**src/rtl/reorder_buffer_if.sv**
```systemverilog
// Issue / CDB / retire / operand-lookup bundle between the core and the reorder buffer.
// master = core side (issue, CDB, lookups); slave = the reorder buffer itself.
interface reorder_buffer_if #(
  parameter int ID_W  = 4,
  parameter int REG_W = 4
);
  logic             alloc_req;
  logic [REG_W-1:0] alloc_dest;
  logic             alloc_ready;
  logic [ID_W-1:0]  alloc_id;

  logic             load_rob;
  logic [ID_W-1:0]  rob_in;
  logic [REG_W-1:0] dest_rob;

  logic             cdb_valid;
  logic [ID_W-1:0]  cdb_id;
  logic [15:0]      cdb_value;
  logic             cdb_mispredict;

  logic             load_value;
  logic [15:0]      value_in;
  logic [REG_W-1:0] dest_value;
  logic             commit_valid;
  logic             flush;

  logic [ID_W-1:0]  rd_id_a;
  logic [ID_W-1:0]  rd_id_b;
  logic             rd_ready_a;
  logic             rd_ready_b;
  logic [15:0]      rd_value_a;
  logic [15:0]      rd_value_b;

  // Handshake: an entry is allocated on a clock edge iff alloc_req & alloc_ready
  // were both high in the preceding cycle; alloc_id is the tag handed out.
  modport master (
    output alloc_req, alloc_dest, cdb_valid, cdb_id, cdb_value, cdb_mispredict,
           rd_id_a, rd_id_b,
    input  alloc_ready, alloc_id, load_rob, rob_in, dest_rob, load_value, value_in,
           dest_value, commit_valid, flush, rd_ready_a, rd_ready_b, rd_value_a, rd_value_b
  );

  modport slave (
    input  alloc_req, alloc_dest, cdb_valid, cdb_id, cdb_value, cdb_mispredict,
           rd_id_a, rd_id_b,
    output alloc_ready, alloc_id, load_rob, rob_in, dest_rob, load_value, value_in,
           dest_value, commit_valid, flush, rd_ready_a, rd_ready_b, rd_value_a, rd_value_b
  );
endinterface

```
**src/rtl/reorder_buffer.sv**
```systemverilog
// In-order-commit reorder buffer: allocates tags at issue, captures CDB results,
// retires one entry per cycle in program order and flushes on a mispredicted branch.
module reorder_buffer #(
  parameter int DEPTH  = 8,
  parameter int ID_W   = 4,
  parameter int REG_W  = 4,
  parameter int PC_REG = 8
) (
  input  logic             clk,
  input  logic             reset_n,
  reorder_buffer_if.slave  rob
);

  localparam int PTR_W = (DEPTH > 1) ? $clog2(DEPTH) : 1;
  localparam logic [PTR_W:0] PTR_ONE = (PTR_W + 1)'(1);

  // Pointers carry one extra wrap bit so full and empty are distinguishable.
  logic [PTR_W:0]   head_q;
  logic [PTR_W:0]   tail_q;
  logic [DEPTH-1:0] valid_q;
  logic [DEPTH-1:0] done_q;
  logic [DEPTH-1:0] mis_q;
  logic [REG_W-1:0] dest_q  [DEPTH];
  logic [15:0]      value_q [DEPTH];

  logic [PTR_W-1:0] head_idx;
  logic [PTR_W-1:0] tail_idx;
  logic [PTR_W-1:0] cdb_idx;
  logic             full;
  logic             empty;
  logic             alloc_fire;
  logic             cdb_hit;
  logic             commit;
  logic             flush_now;

  assign head_idx = head_q[PTR_W-1:0];
  assign tail_idx = tail_q[PTR_W-1:0];
  assign cdb_idx  = rob.cdb_id[PTR_W-1:0];

  assign full  = (head_q[PTR_W] != tail_q[PTR_W]) && (head_idx == tail_idx);
  assign empty = (head_q == tail_q);

  // Allocation: no bypass from a same-cycle retire when full.
  assign rob.alloc_ready = !full && !flush_now;
  assign rob.alloc_id    = ID_W'(tail_idx);
  assign alloc_fire      = rob.alloc_req && rob.alloc_ready;

  // Rename port is combinational so the regfile latches the tag on the allocating edge.
  assign rob.load_rob = alloc_fire && (rob.alloc_dest != REG_W'(PC_REG));
  assign rob.rob_in   = rob.alloc_id;
  assign rob.dest_rob = rob.alloc_dest;

  // Invalid (all-ones) and out-of-range tags both fail the range test.
  assign cdb_hit = rob.cdb_valid && (rob.cdb_id < ID_W'(DEPTH)) && valid_q[cdb_idx];

  // Retire reads registered done bits only, so a CDB write is retirable one cycle later.
  assign commit    = !empty && valid_q[head_idx] && done_q[head_idx];
  assign flush_now = commit && mis_q[head_idx];

  assign rob.commit_valid = commit;
  assign rob.flush        = flush_now;
  assign rob.load_value   = commit && !mis_q[head_idx] && (dest_q[head_idx] != REG_W'(PC_REG));
  assign rob.value_in     = commit ? value_q[head_idx] : 16'h0000;
  assign rob.dest_value   = commit ? dest_q[head_idx]  : '0;

  // Operand lookup with same-cycle CDB bypass, for both read ports.
  logic [ID_W-1:0] rd_id  [2];
  logic [1:0]      rd_rdy;
  logic [15:0]     rd_val [2];

  always_comb begin
    rd_id[0] = rob.rd_id_a;
    rd_id[1] = rob.rd_id_b;
    rd_rdy   = 2'b00;
    rd_val[0] = 16'h0000;
    rd_val[1] = 16'h0000;
    for (int p = 0; p < 2; p++) begin
      if ((rd_id[p] < ID_W'(DEPTH)) && valid_q[rd_id[p][PTR_W-1:0]]) begin
        if (rob.cdb_valid && (rob.cdb_id == rd_id[p])) begin
          rd_rdy[p] = 1'b1;
          rd_val[p] = rob.cdb_value;
        end else begin
          rd_rdy[p] = done_q[rd_id[p][PTR_W-1:0]];
          rd_val[p] = value_q[rd_id[p][PTR_W-1:0]];
        end
      end
    end
  end

  assign rob.rd_ready_a = rd_rdy[0];
  assign rob.rd_ready_b = rd_rdy[1];
  assign rob.rd_value_a = rd_val[0];
  assign rob.rd_value_b = rd_val[1];

  // A flush overrides any allocation or CDB write on the same edge.
  always_ff @(posedge clk or negedge reset_n) begin
    if (!reset_n) begin
      head_q  <= '0;
      tail_q  <= '0;
      valid_q <= '0;
      done_q  <= '0;
      mis_q   <= '0;
      for (int i = 0; i < DEPTH; i++) begin
        dest_q[i]  <= '0;
        value_q[i] <= 16'h0000;
      end
    end else if (flush_now) begin
      head_q  <= '0;
      tail_q  <= '0;
      valid_q <= '0;
      done_q  <= '0;
      mis_q   <= '0;
    end else begin
      if (alloc_fire) begin
        valid_q[tail_idx] <= 1'b1;
        done_q[tail_idx]  <= 1'b0;
        mis_q[tail_idx]   <= 1'b0;
        dest_q[tail_idx]  <= rob.alloc_dest;
        value_q[tail_idx] <= 16'h0000;
        tail_q            <= tail_q + PTR_ONE;
      end
      if (cdb_hit) begin
        done_q[cdb_idx]  <= 1'b1;
        mis_q[cdb_idx]   <= rob.cdb_mispredict;
        value_q[cdb_idx] <= rob.cdb_value;
      end
      if (commit) begin
        valid_q[head_idx] <= 1'b0;
        done_q[head_idx]  <= 1'b0;
        head_q            <= head_q + PTR_ONE;
      end
    end
  end

endmodule

```
**src/flat_wrapper.sv**
```systemverilog
// flat-port wrapper written by rule: the top's interface ports become plain ports
module reorder_buffer_flat 
#(
  parameter int DEPTH  = 8,
  parameter int ID_W   = 4,
  parameter int REG_W  = 4,
  parameter int PC_REG = 8
)
  (clk, reset_n, rob_alloc_req, rob_alloc_dest, rob_cdb_valid, rob_cdb_id, rob_cdb_value, rob_cdb_mispredict, rob_rd_id_a, rob_rd_id_b, rob_alloc_ready, rob_alloc_id, rob_load_rob, rob_rob_in, rob_dest_rob, rob_load_value, rob_value_in, rob_dest_value, rob_commit_valid, rob_flush, rob_rd_ready_a, rob_rd_ready_b, rob_rd_value_a, rob_rd_value_b);
  reorder_buffer_if #(.ID_W(ID_W), .REG_W(REG_W)) rob_i ();
  input  logic clk;
  input  logic reset_n;
  input wire logic [$bits(rob_i.alloc_req)-1:0] rob_alloc_req;
  input wire logic [$bits(rob_i.alloc_dest)-1:0] rob_alloc_dest;
  input wire logic [$bits(rob_i.cdb_valid)-1:0] rob_cdb_valid;
  input wire logic [$bits(rob_i.cdb_id)-1:0] rob_cdb_id;
  input wire logic [$bits(rob_i.cdb_value)-1:0] rob_cdb_value;
  input wire logic [$bits(rob_i.cdb_mispredict)-1:0] rob_cdb_mispredict;
  input wire logic [$bits(rob_i.rd_id_a)-1:0] rob_rd_id_a;
  input wire logic [$bits(rob_i.rd_id_b)-1:0] rob_rd_id_b;
  output wire logic [$bits(rob_i.alloc_ready)-1:0] rob_alloc_ready;
  output wire logic [$bits(rob_i.alloc_id)-1:0] rob_alloc_id;
  output wire logic [$bits(rob_i.load_rob)-1:0] rob_load_rob;
  output wire logic [$bits(rob_i.rob_in)-1:0] rob_rob_in;
  output wire logic [$bits(rob_i.dest_rob)-1:0] rob_dest_rob;
  output wire logic [$bits(rob_i.load_value)-1:0] rob_load_value;
  output wire logic [$bits(rob_i.value_in)-1:0] rob_value_in;
  output wire logic [$bits(rob_i.dest_value)-1:0] rob_dest_value;
  output wire logic [$bits(rob_i.commit_valid)-1:0] rob_commit_valid;
  output wire logic [$bits(rob_i.flush)-1:0] rob_flush;
  output wire logic [$bits(rob_i.rd_ready_a)-1:0] rob_rd_ready_a;
  output wire logic [$bits(rob_i.rd_ready_b)-1:0] rob_rd_ready_b;
  output wire logic [$bits(rob_i.rd_value_a)-1:0] rob_rd_value_a;
  output wire logic [$bits(rob_i.rd_value_b)-1:0] rob_rd_value_b;
  assign rob_i.alloc_req = rob_alloc_req;
  assign rob_i.alloc_dest = rob_alloc_dest;
  assign rob_i.cdb_valid = rob_cdb_valid;
  assign rob_i.cdb_id = rob_cdb_id;
  assign rob_i.cdb_value = rob_cdb_value;
  assign rob_i.cdb_mispredict = rob_cdb_mispredict;
  assign rob_i.rd_id_a = rob_rd_id_a;
  assign rob_i.rd_id_b = rob_rd_id_b;
  assign rob_alloc_ready = rob_i.alloc_ready;
  assign rob_alloc_id = rob_i.alloc_id;
  assign rob_load_rob = rob_i.load_rob;
  assign rob_rob_in = rob_i.rob_in;
  assign rob_dest_rob = rob_i.dest_rob;
  assign rob_load_value = rob_i.load_value;
  assign rob_value_in = rob_i.value_in;
  assign rob_dest_value = rob_i.dest_value;
  assign rob_commit_valid = rob_i.commit_valid;
  assign rob_flush = rob_i.flush;
  assign rob_rd_ready_a = rob_i.rd_ready_a;
  assign rob_rd_ready_b = rob_i.rd_ready_b;
  assign rob_rd_value_a = rob_i.rd_value_a;
  assign rob_rd_value_b = rob_i.rd_value_b;
  reorder_buffer #(.DEPTH(DEPTH), .ID_W(ID_W), .REG_W(REG_W), .PC_REG(PC_REG)) u_core (.clk(clk), .reset_n(reset_n), .rob(rob_i));
endmodule
```
**config.mk**
```make
export PLATFORM = ihp-sg13g2
export DESIGN_NAME = reorder_buffer_flat
export DESIGN_NICKNAME = d
export VERILOG_FILES = /design/src/rtl/reorder_buffer_if.sv /design/src/rtl/reorder_buffer.sv /design/src/flat_wrapper.sv
export SDC_FILE = /design/constraint.sdc
export NUM_CORES = 1
export LEC_CHECK = 0
export BUFFER_PORTS_ARGS = -buffer_cell sg13g2_buf_4
export CAP_MARGIN = 0
export CORE_ASPECT_RATIO = 1.75
export CORE_MARGIN = 24
export CORE_UTILIZATION = 50
export DETAILED_ROUTE_END_ITERATION = 8
export HOLD_SLACK_MARGIN = 0.1
export PLACE_DENSITY = 0.69
export SKIP_LAST_GASP = 1
export SLEW_MARGIN = 40
export SYNTH_ARGS = -nofsm -noshare
export SYNTH_HDL_FRONTEND = slang
export SYNTH_SLANG_ARGS = --single-unit
export TNS_END_PERCENT = 5
```
**constraint.sdc**
```tcl
create_clock -name clk -period 1.82 [get_ports clk]
set_input_delay 0.091 -clock clk [delete_from_list [all_inputs] [get_ports clk]]
set_output_delay 0.091 -clock clk [all_outputs]
set_load 0.01 [all_outputs]
```
==> results.ini, run 1 <==
[flow_run]
drv_cap = 0

[worst_setup_path]
r2r-end = u_core.value_q[69]
cp_slowest_cell = dfrbpq_2
worstReg2RegStart = u_core.head_q[2]
r2r_setup_slack_ns = 0
cp.required_ns = 1.73
cp_num_buf_inv = 4
critPathKind = register to primary output
startpoint_type = register
path_max_fanout = 7
worstRegToRegCells = 10
cp_cell_sequence = mux2_1 > mux4_1 > or3_1 > and3_2 > buf_8 > buf_8 > buf_4 > nor2_2 > buf_4
max_stage_delay_ns = 0.24
end_kind = primary output
critPathTopFamily = multiplexers
startpoint = u_core.head_q[2]
cp_data_arrival_time_ns = 1.74

[route]
wl_metal3_mm = 24.0
viasPerCell = 7.64
dr_wl_metal4_mm = 6.61
ant_nets = 0
vias = 11600
drtPass1Iterations = 5
wl_metal2_mm = 28.9
drc = 0
avgRoutedWirePerCell_um = 39.1
first_iter_violations = 1060
routed_wl_mm = 59.6

[final_layout]
final_cell_mix = o21ai_1, dfrbpq_1, buf_1
area_delta_synth_final_pct = 19.4
final_common_cell = o21ai_1
drive_above_1_share = 0.177
num_antenna_cells = 0
final_util = 0.609
layout.cells.non_filler = 1524
nNetsFinal = 1563

[pwr]
p_per_area_nw_per_um2 = 750
power_mw = 19.6
vdd_drop_max_v = 0.0187
leakagePower_nw = 1260
clockPowerShare = 0.201
switchingPower_mw = 5.61
pwr-share-comb = 0.315
pwr-share-seq = 0.483
intPower_mw = 14.0
swShare = 0.286

[clocking]
clkTransAtPathRegs_ns = 0.03
root_buffer = buf_8
cts.path.max_buffers = 3
cts_made_buffers = 49
htreeDepth = 5
tritoncts = done
cts.sinks = 192
clk_latency_ns = 0.38

[placement]
post-place-ws_ns = 0.0730
io_buffer_count = 105
detailed_place_hpwl_mm = 45.6
gp_congestion = 0.559
dpl.cell_count = 1431

[floorplanning]
chipHeight_um = 325
io_pins = 108
rows = 72
dieArea_um2 = 67000
die_w_um = 206
core_um2 = 43000
start_util = 0.510
taps = 0

[sta]
rsz0062_at_grt = true
holdWs_ns = 0.146
slew_headroom = 0.832
max_freq_ghz = 0.546
hold_viol_final = 0
drv_slew = 0
fanout_violations = 1
timing.final.crit_share = 1.01
setup_viol = 4
layout_setup_ws_ns = -0.0117
clock-skew-final_ns = 0.00944
tightest_slew_ns = 0.421
min_period_ns = 1.83

[global_routing]
grt_antenna_before_repair = 0
grt_usage = 0.116
grt_max_degree = 17
grt_pass1_vias = 11200
grt_pass1_wl_mm = 87.7
overflow = 0

[synth]
ys_types = 37
synth_cells = 1244
ys_seq_area_frac = 0.429
synth-warning-count = 1
synth_top_flop_cell = dfrbpq_1
avgSynthCellArea_um2 = 17.6
synth-seq-cells = 192
syn_area_um2 = 21900

[run_status]
violations = fanout limit, setup timing
outcome = complete, but fails checks

[min_path]
hold_depth = 5
hp-class = primary input to register
hold_end = u_core.done_q[3]
holdCritStartpoint = rob_cdb_id[3]

[per-layer routing]
layer,GRT usage,part of all wire,vias to the layer above
Metal4,0.0202,0.11,8
Metal3,0.164,0.40,730
Metal5,0,0.00067,-
Metal2,0.296,0.49,5567
Metal1,-,-,5331
[power groups by stage]
stage | registers, mW | clock network, mW | logic (mW)
finish | 9.49 | 3.95 | 6.19
global route | 9.66 | 4.12 | 6.67
CTS | 9.45 | 3.94 | 5.88
detailed placement | 9.50 | 0 | 5.62
global placement | 9.45 | 0 | 5.53
floorplan | 9.02 | 0 | 3.96
[worst reg2reg max path: cells and delay by family (launching register included)]
| kind | cells | stage delay [ns] |
|---|---|---|
| AOI/OAI and AO/OA | 2 | 0.16 |
| DFF | 1 | 0.23 |
| xor gates and xnor gates | 1 | 0.11 |
| and+or+nand+nor | 3 | 0.58 |
| buffers and inverters | 4 | 0.59 |
[kinds of logic (layout without fill, tap and decap cells)]
group / after synthesis / count (layout) / synth area share
compound gates: 451 / 451 / 0.195
simple gates: 283 / 283 / 0.113
flops: 192 / 192 / 0.429
buf+inv: 185 / 464 / 0.0857
mux: 119 / 119 / 0.168
xor+xnor: 13 / 13 / 0.00861
other cells: 1 / 2 / 0.000331
[cell type report]
cell class,instances,area [µm²]
Tie cell,2,14.5
Fill cell,2172,16800
Sequential cell,192,9410
Timing Repair Buffer,378,4350
Clock buffer,49,1500
Multi-Input combinational cell,866,10700
Inverter,37,210
[sequential cells by signal, indices dropped and copies added (netlist names)]
signal,count
u_core.done_q,8
u_core.valid_q,8
u_core.head_q,4
u_core.dest_q,32
u_core.tail_q,4
u_core.mis_q,8
u_core.value_q,128
[Yosys cell counts, types with 28 or more instances]
master | n | area, µm²
o21ai_1 | 285 | 2590
dfrbpq_1 | 192 | 9410
nor2_1 | 81 | 588
a22oi_1 | 80 | 868
a21oi_1 | 78 | 708
mux4_1 | 76 | 2900
buf_1 | 71 | 515
nor2b_1 | 45 | 408
mux2_1 | 43 | 780
nand2_1 | 39 | 283
inv_1 | 36 | 196
and2_1 | 34 | 308
buf_4 | 30 | 435
buf_2 | 28 | 254
[per-stage QoR]
step | setup TNS [ns] | area, µm²
global placement | 0 | 23700
finish | -0.0247 | 26200
CTS | -0.426 | 25900
detailed placement | 0 | 23700
global route | -2.83 | 26200
floorplan | 0 | 21900
[worst max-delay path by stage]
stage | to | slack (ns) | depth (start not counted)
floorplan | u_core.dest_q[24] | 0.26 | 11
global placement | rob_load_value | 0.09 | 9
CTS | rob_value_in[11] | -0.03 | 11
finish | rob_alloc_ready | -0.01 | 9
detailed placement | u_core.value_q[32] | 0.07 | 9
global route | rob_load_rob | -0.08 | 9
[timing repair]
item                                    CTS  global route
hold buffers                             25             0
endpoints found under the setup margin   25           117
setup buffers                             9            11
endpoints found under the hold margin   182             0
pin swaps                                 6            18
gates resized for setup                  39            35
(Power assumes the default switching activity.)
==> run 2, diff against run 1 <==
Settings changed: MAX_ROUTING_LAYER set to Metal4.
Clock period 1.82 ns to 2.2 ns, I/O delays scaled along.
==> run 2 against run 1 <==
The flow finishes with violations (fanout limit). Cell area down 3.4%. Register-to-register slack better by 0.10 ns. Critical endpoint unchanged. Sequential power down 17%. Cell count down 3.3%. First-iteration DRC count shrank 0.28%. Critical path type unchanged. Largest power group unchanged.
==> results.ini, run 2 (synthesis gave the netlist of run 1 again) <==
[sta]
final.setup.tns_ns = 0  ; was -0.0247 ns
slew_headroom = 0.788  ; was 0.832
fanout_violations = 1  ; unchanged
tightest_slew_ns = 0.532  ; was 0.421 ns
rsz0062_at_grt = true  ; unchanged
setup_viol = 0  ; was 4
holdWs_ns = 0.124  ; was 0.146 ns
timing.final.crit_share = 0.976
drv_slew = 0  ; unchanged
min_period_ns = 2.15
max_freq_ghz = 0.466
hold_viol_final = 0  ; unchanged
clock-skew-final_ns = 0.00728  ; was 0.00944 ns
layout_setup_ws_ns = 0.0531  ; was -0.0117 ns

[route]
avgRoutedWirePerCell_um = 39.2  ; was 39.1 µm
vias = 11300  ; was 11,600
first_iter_violations = 1057  ; was 1,060
ant_nets = 0  ; unchanged
routed_wl_mm = 57.8  ; was 59.6 mm
viasPerCell = 7.70  ; was 7.64
drtPass1Iterations = 7  ; was 5
drc = 0  ; unchanged

[floorplanning]
start_util = 0.510  ; unchanged
chipHeight_um = 325  ; unchanged
rows = 72  ; unchanged
die_w_um = 206  ; unchanged
dieArea_um2 = 67000  ; unchanged
io_pins = 108  ; unchanged
core_um2 = 43000  ; unchanged
taps = 0  ; unchanged

[final_layout]
design_area_um2 = 25300  ; was 26,200 µm²
layout.cells.non_filler = 1474  ; was 1,524
nFillCells = 2238  ; was 2,172
final_util = 0.588  ; was 0.609
multi_input_area_um2 = 10600  ; was 10,700 µm²
reg.largest.list = u_core.value_q: 128 flops, u_core.dest_q: 32 flops  ; unchanged
num_antenna_cells = 0  ; unchanged
register_area_um2 = 9410  ; about the same
final_common_cell = o21ai_1  ; unchanged
largest_register = u_core.value_q  ; unchanged
largest_reg_flops = 128  ; unchanged
final_cell_mix = o21ai_1, dfrbpq_1, buf_1  ; unchanged
nNetsFinal = 1513  ; was 1,563
area_delta_synth_final_pct = 15.4  ; was 19.4%
drive_above_1_share = 0.146  ; was 0.177

[worst_setup_path]
cp_data_arrival_time_ns = 2.04  ; was 1.74 ns
worstReg2RegStart = u_core.head_q[2]  ; unchanged
end_kind = primary output  ; unchanged
cp.required_ns = 2.09  ; was 1.73 ns
path_max_fanout = 8  ; was 7
startpoint_type = register  ; unchanged
critPathKind = register to primary output  ; unchanged
startpoint = u_core.head_q[2]  ; unchanged

[placement]
placed_cell_area_um2 = 23400  ; was 23,700 µm²
gp_congestion = 0.701  ; was 0.559
io_buffer_count = 105  ; unchanged
post-place-ws_ns = 0.138  ; was 0.0730 ns
detailed_place_hpwl_mm = 45.4  ; was 45.6 mm
dpl.cell_count = 1402  ; was 1,431

[min_path]
holdCritStartpoint = rob_alloc_dest[0]  ; was rob_cdb_id[3]
hp-class = primary input to register  ; unchanged

[clocking]
cts.path.max_buffers = 3  ; unchanged
clkTransAtPathRegs_ns = 0.03  ; about the same
clk_latency_ns = 0.37  ; was 0.38 ns
cts.sinks = 192  ; unchanged
cts_made_buffers = 49  ; unchanged
root_buffer = buf_8  ; unchanged
tritoncts = done  ; unchanged
htreeDepth = 5  ; unchanged

[global_routing]
grt_pass1_vias = 10800  ; was 11,200
grt_max_degree = 17  ; unchanged
overflow = 0  ; unchanged
grt_antenna_before_repair = 0  ; unchanged
grt_usage = 0.155  ; was 0.116
grt_pass1_wl_mm = 85.0  ; was 87.7 mm

[pwr]
leakagePower_nw = 1290  ; was 1260 nW
p_per_area_nw_per_um2 = 622  ; was 750 nW/µm²
vdd_drop_max_v = 0.0154  ; was 0.0187 V
power_mw = 15.7  ; was 19.6 mW

[flow_run]
drv_cap = 0  ; unchanged

[run_status]
violations = fanout limit  ; was fanout limit, setup timing
outcome = complete, but fails checks  ; unchanged

-- run 2: cell count changes in the layout (fill, tap and decap cells not counted), moves of 3 or more --
| cell | delta |
|---|---|
| buf_1 | -5 |
| and2_2 | -3 |
| buf_8 | -18 |
| buf_2 | -15 |
| buf_4 | -7 |
| and2_1 | +3 |
| dlygate4sd3_1 | -3 |
| nor3_1 | +3 |
| nor3_2 | -3 |
-- run 2: repair_timing --
item                       CTS  global route
pin swaps                    0             1
setup endpoints to repair   13            33
setup buffers                0             1
resized for setup            1            11
hold buffers                22             0
hold endpoints to repair   145             0
-- run 2: critical path: stages (launching register included) --
cell,delay (ns)
dfrbpq_1,0.22
buf_1,0.18
and2_1,0.13
mux4_1,0.19
or3_1,0.16
and3_2,0.23
buf_2,0.14
buf_2,0.15
buf_2,0.14
nor2_1,0.05
buf_4,0.08
-- run 2: power breakdown --
group / switching, mW / internal [mW]
clock network: 1.08 / 2.16
logic: 2.39 / 2.21
registers: 1.02 / 6.85
-- run 2: layer usage --
metal   routed length (µm)  GRT usage  vias to the layer above
Metal1                   -          -                     5217
Metal2               28600      0.294                     5423
Metal3               23300      0.157                      705
Metal4                6000     0.0145                        0
Metal5                   0          -                        -
-- run 2: path summary, 6_finish.rpt --
path / slack, ns / cells past startpoint / end
worst max-delay path: 0.05 / 10 / rob_alloc_ready
worst min-delay path: 0.12 / 3 / u_core.dest_q[28]
worst max register to register: 0.10 / 8 / u_core.value_q[28]
worst min register to register: 0.31 / 2 / u_core.mis_q[1]
max in group asynchronous: 1.07 / 5 / u_core.value_q[107]
min in group asynchronous: 0.36 / 2 / u_core.done_q[6]
-- run 2: layout make-up --
class                           count  share of cell area
Inverter                           37             0.00825
Timing Repair Buffer              328               0.139
Sequential cell                   192               0.372
Clock buffer                       49              0.0595
Multi-Input combinational cell    866               0.421
Tie cell                            2            0.000574
==> run 3, diff against run 2 <==
Settings changed: RECOVER_POWER set to 50.
==> run 3 against run 2 <==
The run still ends with fanout limit unresolved. Setup slack better by 0.0011 ns. Sequential power about the same. Non-clock buffer count is the same. Wire length is essentially flat. Core utilization down 0.11 points. Clock power about the same. Cell area decreased by 0.19%. Register-to-register slack better by 0.03 ns. Global-route usage stayed put. Largest cell class unchanged.
==> results.ini, run 3 (synthesis gave the netlist of run 1 again) <==
[clocking]
root_buffer = buf_8  ; unchanged
clk_latency_ns = 0.37  ; about the same
htreeDepth = 5  ; unchanged
cts.sinks = 192  ; unchanged
cts_made_buffers = 49  ; unchanged
cts.path.max_buffers = 3  ; unchanged
clkTransAtPathRegs_ns = 0.03  ; about the same
tritoncts = done  ; unchanged

[pwr]
p_per_area_nw_per_um2 = 622  ; about the same
power_mw = 15.7  ; about the same
leakagePower_nw = 1290  ; about the same
vdd_drop_max_v = 0.0154  ; about the same

[min_path]
hold_end = u_core.dest_q[28]  ; unchanged
hp-class = primary input to register  ; unchanged
hold_depth = 3  ; unchanged
holdCritStartpoint = rob_alloc_dest[0]  ; unchanged

[worst_setup_path]
path_common_cell = buf_2  ; unchanged
max_stage_delay_ns = 0.23  ; about the same
startpoint_type = register  ; unchanged
cp.required_ns = 2.09  ; about the same
critPathKind = register to primary output  ; unchanged
r2r_setup_slack_ns = 0.13  ; was 0.10 ns
path_max_fanout = 8  ; unchanged
worstReg2RegStart = u_core.head_q[2]  ; unchanged
r2r-end = u_core.value_q[28]  ; unchanged
cp_slowest_cell = and3_2  ; unchanged
end_kind = primary output  ; unchanged
worstRegToRegCells = 8  ; unchanged
cp_cell_sequence = buf_1 > and2_1 > mux4_1 > or3_1 > and3_2 > buf_2 > buf_2 > buf_2 > nor2_1 > buf_4  ; unchanged
cp_data_arrival_time_ns = 2.04  ; about the same

[sta]
holdWs_ns = 0.125  ; was 0.124 ns
min_period_ns = 2.15  ; about the same
hold_viol_final = 0  ; unchanged
drv_slew = 0  ; unchanged
rsz0062_at_grt = true  ; unchanged
tightest_slew_ns = 0.512  ; was 0.532 ns
max_freq_ghz = 0.466  ; about the same
timing.final.crit_share = 0.975  ; was 0.976
clock-skew-final_ns = 0.00663  ; was 0.00728 ns
slew_headroom = 0.796  ; was 0.788
setup_viol = 0  ; unchanged
fanout_violations = 1  ; unchanged

[route]
ant_nets = 0  ; unchanged
wl_metal3_mm = 23.3  ; about the same
drtPass1Iterations = 6  ; was 7
vias = 11300  ; about the same
viasPerCell = 7.70  ; about the same
routed_wl_mm = 57.8  ; about the same
dr_wl_metal4_mm = 6.51  ; was 6.00 mm
drc = 0  ; unchanged
avgRoutedWirePerCell_um = 39.2  ; about the same
wl_metal2_mm = 28.1  ; was 28.6 mm
first_iter_violations = 1056  ; was 1,057

[global_routing]
grt_pass1_vias = 10800  ; unchanged
grt_antenna_before_repair = 0  ; unchanged
overflow = 0  ; unchanged
grt_pass1_wl_mm = 85.0  ; unchanged
grt_usage = 0.155  ; unchanged
grt_max_degree = 17  ; unchanged

[final_layout]
drive_above_1_share = 0.137  ; was 0.146
reg.largest.list = u_core.value_q: 128 flops, u_core.dest_q: 32 flops  ; unchanged
final_cell_mix = o21ai_1, dfrbpq_1, buf_1  ; unchanged
nNetsFinal = 1513  ; unchanged
area_delta_synth_final_pct = 15.1  ; was 15.4%
num_antenna_cells = 0  ; unchanged
largest_reg_flops = 128  ; unchanged
largest_register = u_core.value_q  ; unchanged
final_common_cell = o21ai_1  ; unchanged

[placement]
detailed_place_hpwl_mm = 45.4  ; unchanged
gp_congestion = 0.701  ; unchanged
io_buffer_count = 105  ; unchanged

[run_status]
violations = fanout limit  ; unchanged
outcome = complete, but fails checks  ; unchanged

[floorplanning]
dieArea_um2 = 67000  ; unchanged
taps = 0  ; unchanged
chipHeight_um = 325  ; unchanged
io_pins = 108  ; unchanged
start_util = 0.510  ; unchanged
die_w_um = 206  ; unchanged
core_um2 = 43000  ; unchanged
rows = 72  ; unchanged

[flow_run]
drv_cap = 0  ; unchanged

[run 3: how the worst max path moves through the flow]
stage | from | end
after detailed placement | u_core.head_q[0] | u_core.value_q[28]
after global placement | u_core.head_q[0] | u_core.value_q[28]
after floorplan | u_core.head_q[2] | u_core.dest_q[24]
after global routing | u_core.head_q[2] | rob_alloc_ready
after CTS | u_core.head_q[1] | rob_value_in[5]
final | u_core.head_q[2] | rob_alloc_ready
[run 3: per-stage QoR]
stage	cell area [µm²]	worst slack (ns)	TNS, ns	utilization	instances
floorplan	21900	0.638	0	-	1245
detailed placement	23400	0.138	0	0.544	1402
CTS	25200	-0.0414	-0.369	0.587	1473
finish	25200	0.0542	0	0.587	1474
global placement	23400	0.198	0	0.544	1400
global route	25200	-0.0386	-0.214	0.587	1474
[run 3: metal layers]
| metal | part of all wire | GRT usage | vias up |
|---|---|---|---|
| Metal5 | 0 | - | - |
| Metal4 | 0.11 | 0.0145 | 0 |
| Metal3 | 0.40 | 0.157 | 756 |
| Metal2 | 0.49 | 0.294 | 5366 |
| Metal1 | - | - | 5224 |
[run 3: final cells by class]
class | count | area, µm²
inverters | 37 | 209
flip-flops and latches | 192 | 9410
tie cells | 2 | 14.5
fillers | 2243 | 17700
clock buffers | 49 | 1500
multi-input cells | 866 | 10600
repair buffers | 328 | 3460
[run 3: power by group]
part | total [mW] | internal (mW) | switching, mW
Sequential | 7.87 | 6.85 | 1.02
Clock | 3.24 | 2.16 | 1.08
Combinational | 4.58 | 2.19 | 2.39
Total | 15.7 | 11.2 | 4.49
[run 3: repair_timing]
action                                  CTS  global route
gates resized for setup                   1            11
hold buffers                             22             0
pin swaps                                 0             1
setup buffers                             0             1
endpoints found under the setup margin   13            33
endpoints found under the hold margin   145             0
[run 3: critical path: cells and delay by family, from the launching register on]
family | cells | cell delay (ns)
buffers and inverters | 5 | 0.69
flip-flops | 1 | 0.22
multiplexers | 1 | 0.19
AND/OR/NAND/NOR | 4 | 0.56
